<file path="src/rtl/sync_debounce_if.sv">
// sync_debounce_if: signal bundle between a debounced-input consumer and sync_debounce.
// The master side drives the raw level and controls; the slave side returns the filtered results.
interface sync_debounce_if #(
    parameter int CNT_WIDTH = 16,
    parameter int EVT_WIDTH = 16
);
    logic                 s_in;
    logic [CNT_WIDTH-1:0] debounce_cycles;
    logic                 evt_clr;
    logic                 level;
    logic                 rise;
    logic                 fall;
    logic [EVT_WIDTH-1:0] evt_cnt;

    modport master (
        output s_in, debounce_cycles, evt_clr,
        input  level, rise, fall, evt_cnt
    );

    modport slave (
        input  s_in, debounce_cycles, evt_clr,
        output level, rise, fall, evt_cnt
    );
endinterface

</file>
<file path="src/rtl/sync_debounce.sv">
// sync_debounce: persistence filter on a synchronized 1-bit level.
// Produces the qualified level, one-cycle rise/fall strobes and a saturating transition count.
module sync_debounce #(
    parameter bit INIT      = 1'b0,
    parameter int CNT_WIDTH = 16,
    parameter int EVT_WIDTH = 16
) (
    input logic            clk,
    input logic            rst_n,
    sync_debounce_if.slave bus
);
    typedef enum logic {STABLE, CHECK} state_t;

    state_t               state_q, state_d;
    logic [CNT_WIDTH-1:0] cnt_q, cnt_d;
    logic                 level_q, level_d;
    logic                 rise_q, rise_d;
    logic                 fall_q, fall_d;
    logic [EVT_WIDTH-1:0] evt_cnt_q, evt_cnt_d;
    logic                 differ, commit, pending;

    // Threshold is compared live, so lowering it mid-check commits on the next differing edge.
    always_comb begin
        differ    = bus.s_in != level_q;
        commit    = differ && (state_q == STABLE ? bus.debounce_cycles == '0
                                                 : cnt_q >= bus.debounce_cycles);
        pending   = differ && !commit;
        state_d   = pending ? CHECK : STABLE;
        cnt_d     = pending ? (state_q == STABLE ? CNT_WIDTH'(1) : cnt_q + CNT_WIDTH'(1)) : '0;
        level_d   = level_q ^ commit;
        rise_d    = commit && !level_q;
        fall_d    = commit && level_q;
        evt_cnt_d = bus.evt_clr ? '0
                  : (commit && evt_cnt_q != '1) ? evt_cnt_q + EVT_WIDTH'(1) : evt_cnt_q;
    end

    always_ff @(posedge clk or negedge rst_n) begin
        if (!rst_n) begin
            state_q   <= STABLE;
            cnt_q     <= '0;
            level_q   <= INIT;
            rise_q    <= 1'b0;
            fall_q    <= 1'b0;
            evt_cnt_q <= '0;
        end else begin
            state_q   <= state_d;
            cnt_q     <= cnt_d;
            level_q   <= level_d;
            rise_q    <= rise_d;
            fall_q    <= fall_d;
            evt_cnt_q <= evt_cnt_d;
        end
    end

    assign bus.level   = level_q;
    assign bus.rise    = rise_q;
    assign bus.fall    = fall_q;
    assign bus.evt_cnt = evt_cnt_q;
endmodule

</file>
<file path="src/flat_wrapper.sv">
// flat-port wrapper written by rule: the top's interface ports become plain ports
module sync_debounce_flat 
#(
    parameter bit INIT      = 1'b0,
    parameter int CNT_WIDTH = 16,
    parameter int EVT_WIDTH = 16
)
  (clk, rst_n, bus_s_in, bus_debounce_cycles, bus_evt_clr, bus_level, bus_rise, bus_fall, bus_evt_cnt);
  sync_debounce_if #(.CNT_WIDTH(CNT_WIDTH), .EVT_WIDTH(EVT_WIDTH)) bus_i ();
  input logic clk;
  input logic rst_n;
  input wire logic [$bits(bus_i.s_in)-1:0] bus_s_in;
  input wire logic [$bits(bus_i.debounce_cycles)-1:0] bus_debounce_cycles;
  input wire logic [$bits(bus_i.evt_clr)-1:0] bus_evt_clr;
  output wire logic [$bits(bus_i.level)-1:0] bus_level;
  output wire logic [$bits(bus_i.rise)-1:0] bus_rise;
  output wire logic [$bits(bus_i.fall)-1:0] bus_fall;
  output wire logic [$bits(bus_i.evt_cnt)-1:0] bus_evt_cnt;
  assign bus_i.s_in = bus_s_in;
  assign bus_i.debounce_cycles = bus_debounce_cycles;
  assign bus_i.evt_clr = bus_evt_clr;
  assign bus_level = bus_i.level;
  assign bus_rise = bus_i.rise;
  assign bus_fall = bus_i.fall;
  assign bus_evt_cnt = bus_i.evt_cnt;
  sync_debounce #(.INIT(INIT), .CNT_WIDTH(CNT_WIDTH), .EVT_WIDTH(EVT_WIDTH)) u_core (.clk(clk), .rst_n(rst_n), .bus(bus_i));
endmodule
</file>
<file path="config.mk">
export PLATFORM = asap7
export DESIGN_NAME = sync_debounce_flat
export DESIGN_NICKNAME = d
export VERILOG_FILES = /design/src/rtl/sync_debounce_if.sv /design/src/rtl/sync_debounce.sv /design/src/flat_wrapper.sv
export SDC_FILE = /design/constraint.sdc
export NUM_CORES = 1
export LEC_CHECK = 0
export CORE_MARGIN = 1.5
export CORE_UTILIZATION = 63
export CORNER = TC
export DETAILED_ROUTE_END_ITERATION = 7
export DONT_BUFFER_PORTS = 1
export GPL_TIMING_DRIVEN = 0
export PLACE_DENSITY = 0.8
export SETUP_SLACK_MARGIN = 30.0
export SYNTH_ARGS = -nofsm -noshare
export SYNTH_HDL_FRONTEND = slang
export SYNTH_SLANG_ARGS = --single-unit
</file>
<file path="constraint.sdc">
# times in ps, capacitances in fF
create_clock -name clk -period 482 [get_ports clk]
set_clock_uncertainty 10 [all_clocks]
set_input_delay 96.4 -clock clk [delete_from_list [all_inputs] [get_ports clk]]
set_output_delay 96.4 -clock clk [all_outputs]
set_load 5 [all_outputs]
</file>
==> flow_metrics.env, run 1 <==
export IMPL_portBuffers=0
export IMPL_clk_latency_ps=55
export IMPL_power_total_w=0.0001188
export IMPL_async_flop_share=1.000
export IMPL_p_sw_w=0.00004574
export IMPL_path_max_fanout=10
export IMPL_fillCellCount=277
export IMPL_power_density_nw_per_um2=3294
export IMPL_sw_frac_of_total=0.3850
export IMPL_drv_cap=0
export IMPL_drv_slew=0
export IMPL_synthCells=235
export IMPL_die_y_um=10.16
export IMPL_rsz0062_at_grt="false"
export IMPL_post_cts_setup_buffers=0
export IMPL_ys_types=29
export IMPL_maxSlewHeadroom=0.5908
export IMPL_syn_area_um2=32.30
export IMPL_ys_ff_latch=36
export IMPL_cts_num_sinks=36
export IMPL_critPathLaunchType="register"
export IMPL_drt_iter0_markers=40
export IMPL_ctsResizeCount=0
export IMPL_cts_reportedPaths_clkPinSlew_ps=39
export IMPL_die_x_um=10.16
export IMPL_yosys_top_cells_area="DFFASRHQNx1 42%, AND3x1 8.1%, NAND2x1 6.0%, XNOR2x2 5.0%, AO21x1 4.9%"
export IMPL_hp_class="primary input to async pin"
export IMPL_worstPathCellList="XNOR2x2, OR5x1, OR5x1, AO21x1, AOI22x1, BUFx2, AO21x1, AND3x1"
export IMPL_critPathKind="register to register"
export IMPL_fin_nets=299
export IMPL_tightest_slew_ps=130.9
export IMPL_cp_required_ps=508
export IMPL_num_io_pins=39
export IMPL_final_layout_size_suffix_gt1_frac=0.2179
export IMPL_gp_congestion=0.5570
export IMPL_power_internal_w=0.00007305
export IMPL_wl_m3_um=301
export IMPL_layout_min_cycle_time_ps=410.9
export IMPL_netlist_top_cell_by_area="DFFASRHQNx1"
export IMPL_dr_pass1_iters=3
export IMPL_wl_um=604
export IMPL_pwr_share_seq=0.455
export IMPL_ys_seq_area_frac=0.4226
export IMPL_avgSynthCellArea_um2=0.1374
export IMPL_grt_use_total=0.07493
export IMPL_grt_pass1_wl_um=983
export IMPL_fin_cells=332
export IMPL_yosysMostFrequentCell="DFFASRHQNx1"
export IMPL_start_util=0.6454
export IMPL_slowest_stage="DFFASRHQNx1"
export IMPL_p_comb_frac=0.168
export IMPL_dpl_hpwl_um=461
export IMPL_first_global_vias=2203
export IMPL_critical_path_arrival_ps=437
export IMPL_vias=2317
export IMPL_m2Wirelength_um=192
export IMPL_post_place_cells=322
export IMPL_area_delta_synth_final_pct=11.69
export IMPL_cts_max_path_buffers=2
export IMPL_numCtsBuffers=5
export IMPL_post_route_drc_count=0
export IMPL_gr_total_overflow=0
export IMPL_ys_warnings_count=1
export IMPL_die_area_um2=103.2
export IMPL_outcome="finished, final reports clean"
export IMPL_wl_m4_um=88
export IMPL_slowest_delay_ps=85
export IMPL_cts_root_buf="BUFx2"
export IMPL_diodes=0
export IMPL_cts_htree_levels=2
export IMPL_cts_hold_buf=1
export IMPL_vias_per_cell=6.979
export IMPL_yosysTopAreaCellShare=0.4226
export IMPL_setup_viol=0
export IMPL_end_kind="register"
export IMPL_clkPwrFrac=0.377
export IMPL_tns_ps=0
export IMPL_vdd_drop_max_mv=1.262
export IMPL_grt_start_max_net_pins=32
export IMPL_ys_flop_type="DFFASRHQNx1"
export IMPL_power_leakage_nw=23.68
export IMPL_coreArea_um2=50.04
export IMPL_wl_per_cell_um=1.819
export IMPL_tritoncts="built"
export IMPL_fin_crit_sh=0.8524
export IMPL_hold_violations=0
export IMPL_fp_row_count=26
export IMPL_whs_ps=17.73
export IMPL_synth_commonest_cells="36 x DFFASRHQNx1, 30 x AND3x1, 26 x INVx1, 22 x NAND2x1, 18 x AO21x1"
export IMPL_drtAntennaViolNets=0
export IMPL_clock_fmax_mhz=2434
==> state kept, by name, summed over array words and instances (netlist names) <==
register            flops
u_core.cnt_q           16
u_core.bus.fall         1
u_core.state_q          1
u_core.bus.rise         1
u_core.bus.level        1
u_core.bus.evt_cnt     16
==> metal layers <==
metal  part of all wire  track usage  vias to the layer above
M3                 0.50       0.1619                      153
M5                0.035      0.02035                        0
M7                    0            0                        -
M2                 0.32       0.1445                     1269
M1                    -            -                      874
M4                 0.15      0.03726                       21
M6                    0            0                        0
==> cell usage in the layout (no fill, tap or decap), types with 3 or more instances in the layout <==
cell type    Yosys  final
AND3x1          30     30
INVx3            0      3
NAND2x1         22     22
OR5x1            8      8
AND5x1           4      4
AND4x1           5      5
NOR2x1           6      6
INVx1           26     26
XNOR2x2         10     10
NAND3x1          3      3
BUFx2            4     11
AO21x1          18     18
MAJx2            3      3
OA21x2           5      5
DFFASRHQNx1     36     36
TIEHIx1          1     36
AOI21x1          4      4
OA211x2          3      3
AND2x2           8      8
OR2x2            9      9
OR4x1            9      9
OR3x1            9      9
OA22x2           3      3
==> cells by family (layout without fill, tap and decap cells) <==
group                    Yosys count  after routing  synth area share
XOR/XNOR                          12             12           0.05959
flip-flops                        36             36            0.4226
buffers and inverters             33             43           0.05327
AND/OR/NAND/NOR                  115            115            0.3395
adder cells (fa/ha/maj)            3              3           0.01219
AO/OA/AOI/OAI                     35             35            0.1115
other                              1             36          0.001354
==> critical path: cells and delay by family, from the launching register on <==
kind                   cells  cell delay, ps
AO/OA/AOI/OAI              3              83
XOR/XNOR                   1              43
buffers and inverters      1              46
flip-flops                 1              85
AND/OR/NAND/NOR            3             123
==> power by group through the flow <==
| stage | logic, W | registers [W] | clock network (W) |
|---|---|---|---|
| after floorplan | 0.0000167 | 0.0000555 | 0 |
| after global routing | 0.0000211 | 0.0000541 | 0.0000485 |
| after detailed placement | 0.0000179 | 0.0000559 | 0 |
| final | 0.0000200 | 0.0000540 | 0.0000448 |
| after global placement | 0.0000178 | 0.0000559 | 0 |
| after CTS | 0.0000184 | 0.0000540 | 0.0000453 |
==> area by class of cell <==
cell class,count,area [um2],share of cell area
multi-input cells,165,16.88,0.4681
clock buffers,5,0.3645,0.01011
clock inverters,3,0.2187,0.006063
well taps,52,1.516,0.04204
plain buffers,7,0.5832,0.01617
tie cells,36,1.575,0.04365
inverters,26,1.137,0.03153
repair buffers,2,0.1458,0.004042
flip-flops and latches,36,13.65,0.3783
==> per-stage QoR <==
| step | setup WS [ps] | instance area [um2] | utilization |
|---|---|---|---|
| 2_1_floorplan | 87.43 | 33.83 | - |
| 3_3_place_gp | 64.73 | 35.34 | 0.7063 |
| 3_5_place_dp | 60.07 | 35.34 | 0.7063 |
| 4_1_cts | 72.53 | 36.00 | 0.7194 |
| 5_1_grt | 64.15 | 36.07 | 0.7209 |
| 6_report | 71.14 | 36.07 | 0.7209 |
==> path summary, 6_finish.rpt <==
kind	to	slack (ps)	from	depth (start not counted)
max	u_core.bus.evt_cnt[2]$_DFFE_PN0P_	71	u_core.cnt_q[12]$_DFF_PN0_	8
min in group clk	u_core.bus.rise$_DFF_PN0_	24	bus_s_in	1
min reg2reg	u_core.bus.evt_cnt[7]$_DFFE_PN0P_	50	u_core.bus.evt_cnt[7]$_DFFE_PN0P_	1
min	u_core.bus.evt_cnt[14]$_DFFE_PN0P_	18	rst_n	1
max reg2reg	u_core.bus.evt_cnt[2]$_DFFE_PN0P_	71	u_core.cnt_q[12]$_DFF_PN0_	8
max in group asynchronous	u_core.cnt_q[7]$_DFF_PN0_	383	rst_n	1
Power figures use the tool's default switching activity.
==> run 2: changes to the inputs <==
CELL_PAD_IN_SITES_DETAIL_PLACEMENT = 0   (was unset)
CELL_PAD_IN_SITES_GLOBAL_PLACEMENT = 1   (was unset)
CORE_UTILIZATION = 50   (was 63)
CTS_CLUSTER_SIZE = 25   (was unset)
GPL_ROUTABILITY_DRIVEN = 0   (was unset)
==> run 2 against run 1 <==
Effect of this change:
- clock power grew 16%
- critical path type unchanged
- global-route usage shrank 1.2 points
- clock-buffer cell count grew 2
- hold slack lost 12 ps
==> flow_metrics.env, run 2 (synthesis results as in run 1) <==
export IMPL_portBuffers=0
export IMPL_num_io_pins=39
export IMPL_cp_required_ps=507
export IMPL_tns_ps=0
export IMPL_gr_total_overflow=0
export IMPL_tritoncts="built"
export IMPL_fin_crit_sh=0.8539
export IMPL_coreArea_um2=62.58
export IMPL_cts_reportedPaths_clkPinSlew_ps=35
export IMPL_critPathKind="register to register"
export IMPL_cts_max_path_buffers=2
export IMPL_start_util=0.5161
export IMPL_wl_m3_um=313
export IMPL_end_kind="register"
export IMPL_fillCellCount=361
export IMPL_grt_pass1_wl_um=990
export IMPL_power_leakage_nw=24.04
export IMPL_most_common_layout_cells="36 x DFFASRHQNx1, 36 x TIEHIx1, 30 x AND3x1"
export IMPL_drt_iter0_markers=57
export IMPL_ctsResizeCount=0
export IMPL_area_delta_synth_final_pct=13.09
export IMPL_final_layout_size_suffix_gt1_frac=0.2234
export IMPL_first_global_vias=2100
export IMPL_fin_cells=340
export IMPL_dpl_hpwl_um=484.5
export IMPL_path_max_fanout=10
export IMPL_outcome="finished, final reports clean"
export IMPL_setup_viol=0
export IMPL_post_route_drc_count=0
export IMPL_drv_slew=0
export IMPL_vdd_drop_max_mv=0.9485
export IMPL_cts_htree_levels=2
export IMPL_drv_cap=0
export IMPL_fp_row_count=29
export IMPL_rsz0062_at_grt="false"
export IMPL_wl_um=644
export IMPL_diodes=0
export IMPL_post_place_cells=328
export IMPL_vias_per_cell=6.732
export IMPL_top_layer="M5"
export IMPL_power_total_w=0.0001258
export IMPL_wl_m4_um=88
export IMPL_tightest_slew_ps=68.99
export IMPL_die_x_um=11.04
export IMPL_cts_root_buf="BUFx2"
export IMPL_cts_num_sinks=36
export IMPL_die_y_um=11.04
export IMPL_die_area_um2=121.8
export IMPL_numCtsBuffers=5
export IMPL_grt_start_max_net_pins=37
export IMPL_hp_class="primary input to async pin"
export IMPL_maxSlewHeadroom=0.7844
export IMPL_post_cts_setup_buffers=0
export IMPL_clk_latency_ps=52
export IMPL_whs_ps=5.685
export IMPL_hold_violations=0
export IMPL_drtAntennaViolNets=0
export IMPL_fin_nets=301
export IMPL_clock_fmax_mhz=2430
export IMPL_layout_min_cycle_time_ps=411.6
export IMPL_wl_per_cell_um=1.894
export IMPL_m2Wirelength_um=225
export IMPL_critPathLaunchType="register"
export IMPL_grt_use_total=0.06252
export IMPL_post_route_util=0.5836
export IMPL_dr_pass1_iters=3
export IMPL_critical_path_arrival_ps=437
export IMPL_vias=2289
export IMPL_power_density_nw_per_um2=3444
## run 2: cell types whose count changed in the layout (fill, tap and decap cells not counted)
cell    delta
BUFx10     +1
BUFx2      +3
INVx3      -2
## run 2: through the flow
stage / area [um2] / worst slack (ps)
final: 36.52 / 70.41
after global routing: 36.52 / 59.14
after CTS: 36.23 / 71.65
after detailed placement: 35.52 / 59.14
after global placement: 35.52 / 58.72
after floorplan: 33.83 / 87.43
## run 2: power breakdown
group / internal, W / switching, W
Combinational: 0.00000883 / 0.0000110
Sequential: 0.0000513 / 0.00000275
Clock: 0.0000221 / 0.0000297
Total: 0.0000823 / 0.0000435
## run 2: timing repair
item,4_1_cts,5_1_grt
hold buffers,0,4
endpoints found under the hold margin,0,8
setup endpoints to repair,0,0
## run 2: layout make-up
type / count / area (um2) / share of cell area
Multi-Input combinational cell: 165 / 16.88 / 0.4623
Clock buffer: 7 / 0.6415 / 0.01756
Clock inverter: 1 / 0.07290 / 0.001996
Buffer: 7 / 0.5832 / 0.01597
Inverter: 26 / 1.137 / 0.03114
Tap cell: 58 / 1.691 / 0.04631
Tie cell: 36 / 1.575 / 0.04311
Sequential cell: 36 / 13.65 / 0.3737
Timing Repair Buffer: 4 / 0.2916 / 0.007984
## run 2: path summary, 6_finish.rpt
check / cells after the start / endpoint / slack, ps / start
worst min-delay path: 0 / u_core.bus.level$_DFF_PN0_ / 6 / rst_n
max in group asynchronous: 1 / u_core.cnt_q[0]$_DFF_PN0_ / 415 / rst_n
min in group clk: 1 / u_core.bus.rise$_DFF_PN0_ / 28 / bus_s_in
worst min register to register: 1 / u_core.bus.evt_cnt[7]$_DFFE_PN0P_ / 49 / u_core.bus.evt_cnt[7]$_DFFE_PN0P_
worst max register to register: 8 / u_core.bus.evt_cnt[10]$_DFFE_PN0P_ / 70 / u_core.cnt_q[12]$_DFF_PN0_
worst max-delay path: 8 / u_core.bus.evt_cnt[10]$_DFFE_PN0P_ / 70 / u_core.cnt_q[12]$_DFF_PN0_
## run 2: critical path: stages (launching register included)
cell         delay [ps]
DFFASRHQNx1          83
XNOR2x2              42
OR5x1                51
OR5x1                50
AO21x1               25
AOI22x1              35
BUFx2                47
AO21x1               23
AND3x1               25
## run 2: metal layers
layer | global-route usage | up-vias
M7 | 0 | -
M6 | 0 | 0
M5 | 0.01451 | 0
M4 | 0.03723 | 18
M3 | 0.1328 | 128
M2 | 0.1190 | 1265
M1 | - | 878
==> run 3: changes to the inputs <==
HOLD_SLACK_MARGIN = 8.0   (was unset)
==> run 3 against run 2 <==
Effect of this change:
- core utilization is 0.35 points lower
- first-iteration DRC count is 16% higher
- final area is 0.60% lower
- wire length is 3.0% lower
- die area stayed put
- via count is 2.1% lower
- fmax hardly changed
==> flow_metrics.env, run 3 (synthesis results as in run 1) <==
export IMPL_die_y_um=11.04
export IMPL_post_place_cells=328
export IMPL_num_io_pins=39
export IMPL_drv_cap=0
export IMPL_m2Wirelength_um=213
export IMPL_first_global_vias=2108
export IMPL_slowest_stage="DFFASRHQNx1"
export IMPL_outcome="finished, final reports clean"
export IMPL_hold_violations=0
export IMPL_drtAntennaViolNets=0
export IMPL_coreArea_um2=62.58
export IMPL_area_delta_synth_final_pct=12.41
export IMPL_die_area_um2=121.8
export IMPL_wl_per_cell_um=1.855
export IMPL_cp_required_ps=507
export IMPL_critPathLaunchType="register"
export IMPL_path_max_fanout=10
export IMPL_reg2reg_slack_ps=71
export IMPL_cts_num_sinks=36
export IMPL_post_route_drc_count=0
export IMPL_wl_um=625
export IMPL_end_kind="register"
export IMPL_cts_root_buf="BUFx2"
export IMPL_grt_pass1_wl_um=992
export IMPL_clk_latency_ps=53
export IMPL_setup_viol=0
export IMPL_clock_fmax_mhz=2431
export IMPL_drv_slew=0
export IMPL_slowest_delay_ps=83
export IMPL_tightest_slew_ps=163.5
export IMPL_post_route_util=0.5801
export IMPL_rsz0062_at_grt="false"
export IMPL_fp_row_count=29
export IMPL_fin_ws_ps=70.59
export IMPL_fin_nets=298
export IMPL_dr_pass1_iters=4
export IMPL_numCtsBuffers=5
export IMPL_final_layout_size_suffix_gt1_frac=0.2151
export IMPL_fin_cells=337
export IMPL_grt_start_max_net_pins=37
export IMPL_power_total_w=0.0001258
export IMPL_critPathBufInv=1
export IMPL_critPathKind="register to register"
export IMPL_worstPathCellList="XNOR2x2, OR5x1, OR5x1, AO21x1, AOI22x1, BUFx2, AO21x1, AND3x1"
export IMPL_diodes=0
export IMPL_die_x_um=11.04
export IMPL_path_delay_family="simple AND/OR/NAND/NOR gates"
export IMPL_vias_per_cell=6.647
export IMPL_vdd_drop_max_mv=0.9499
export IMPL_gr_total_overflow=0
export IMPL_cts_max_path_buffers=2
export IMPL_pre_cts_slack_ps=59.14
export IMPL_grt_use_total=0.06287
export IMPL_tritoncts="built"
export IMPL_fillCellCount=362
export IMPL_maxSlewHeadroom=0.4890
export IMPL_portBuffers=0
export IMPL_start_util=0.5161
export IMPL_layout_min_cycle_time_ps=411.4
export IMPL_wl_m3_um=310
export IMPL_fin_crit_sh=0.8536
export IMPL_ctsResizeCount=0
export IMPL_vias=2240
export IMPL_cts_htree_levels=2
export IMPL_dpl_hpwl_um=484.5
export IMPL_critical_path_arrival_ps=437
export IMPL_power_density_nw_per_um2=3465
export IMPL_wl_m4_um=85
export IMPL_most_common_layout_cells="36 x DFFASRHQNx1, 36 x TIEHIx1, 30 x AND3x1"
export IMPL_tns_ps=0
export IMPL_power_leakage_nw=23.83
export IMPL_cts_reportedPaths_clkPinSlew_ps=35
export IMPL_hp_class="primary input to register"
export IMPL_drt_iter0_markers=66
[run 3: cell count changes in the layout (fill, tap and decap cells not counted), sizes merged]
cell	change
BUF	-3
[run 3: timing repair]
| item | CTS | global route |
|---|---|---|
| setup buffers | 0 | 0 |
| hold endpoints to repair | 36 | 0 |
| hold buffers | 1 | 0 |
| endpoints found under the setup margin | 0 | 0 |
[run 3: area by class of cell]
type	instances	area, um2	share of cell area
multi-input combinational	165	16.88	0.4651
clock buffer	7	0.6415	0.01767
tie	36	1.575	0.04337
sequential	36	13.65	0.3759
tap	58	1.691	0.04659
buffer	7	0.5832	0.01606
timing repair buffer	1	0.07290	0.002008
clock inverter	1	0.07290	0.002008
inverter	26	1.137	0.03133
[run 3: path summary, 6_finish.rpt]
path / start / end / depth (start not counted)
min reg2reg: u_core.bus.evt_cnt[7]$_DFFE_PN0P_ / u_core.bus.evt_cnt[7]$_DFFE_PN0P_ / 1
max reg2reg: u_core.cnt_q[12]$_DFF_PN0_ / u_core.bus.evt_cnt[10]$_DFFE_PN0P_ / 8
min in group asynchronous: rst_n / u_core.cnt_q[11]$_DFF_PN0_ / 1
min: bus_s_in / u_core.bus.rise$_DFF_PN0_ / 1
max: u_core.cnt_q[12]$_DFF_PN0_ / u_core.bus.evt_cnt[10]$_DFFE_PN0P_ / 8
max in group asynchronous: rst_n / u_core.cnt_q[0]$_DFF_PN0_ / 1
[run 3: through the flow]
| step | hold slack (ps) | area, um2 |
|---|---|---|
| after global placement | 51.62 | 35.52 |
| final | 27.37 | 36.30 |
| after global routing | 22.91 | 36.30 |
| after floorplan | 48.85 | 33.83 |
| after detailed placement | 51.41 | 35.52 |
| after CTS | 25.89 | 36.30 |
[run 3: power by group]
part           internal [W]  switching (W)
Clock             0.0000221      0.0000298
Sequential        0.0000513     0.00000274
Combinational    0.00000850      0.0000113
Total             0.0000819      0.0000438
[run 3: routing by layer]
layer,up-vias,GRT usage,part of all wire
M1,872,-,-
M2,1229,0.1193,0.34
M5,0,0.01653,0.024
M4,18,0.03690,0.14
M3,121,0.1328,0.50
M7,-,0,0
M6,0,0,0
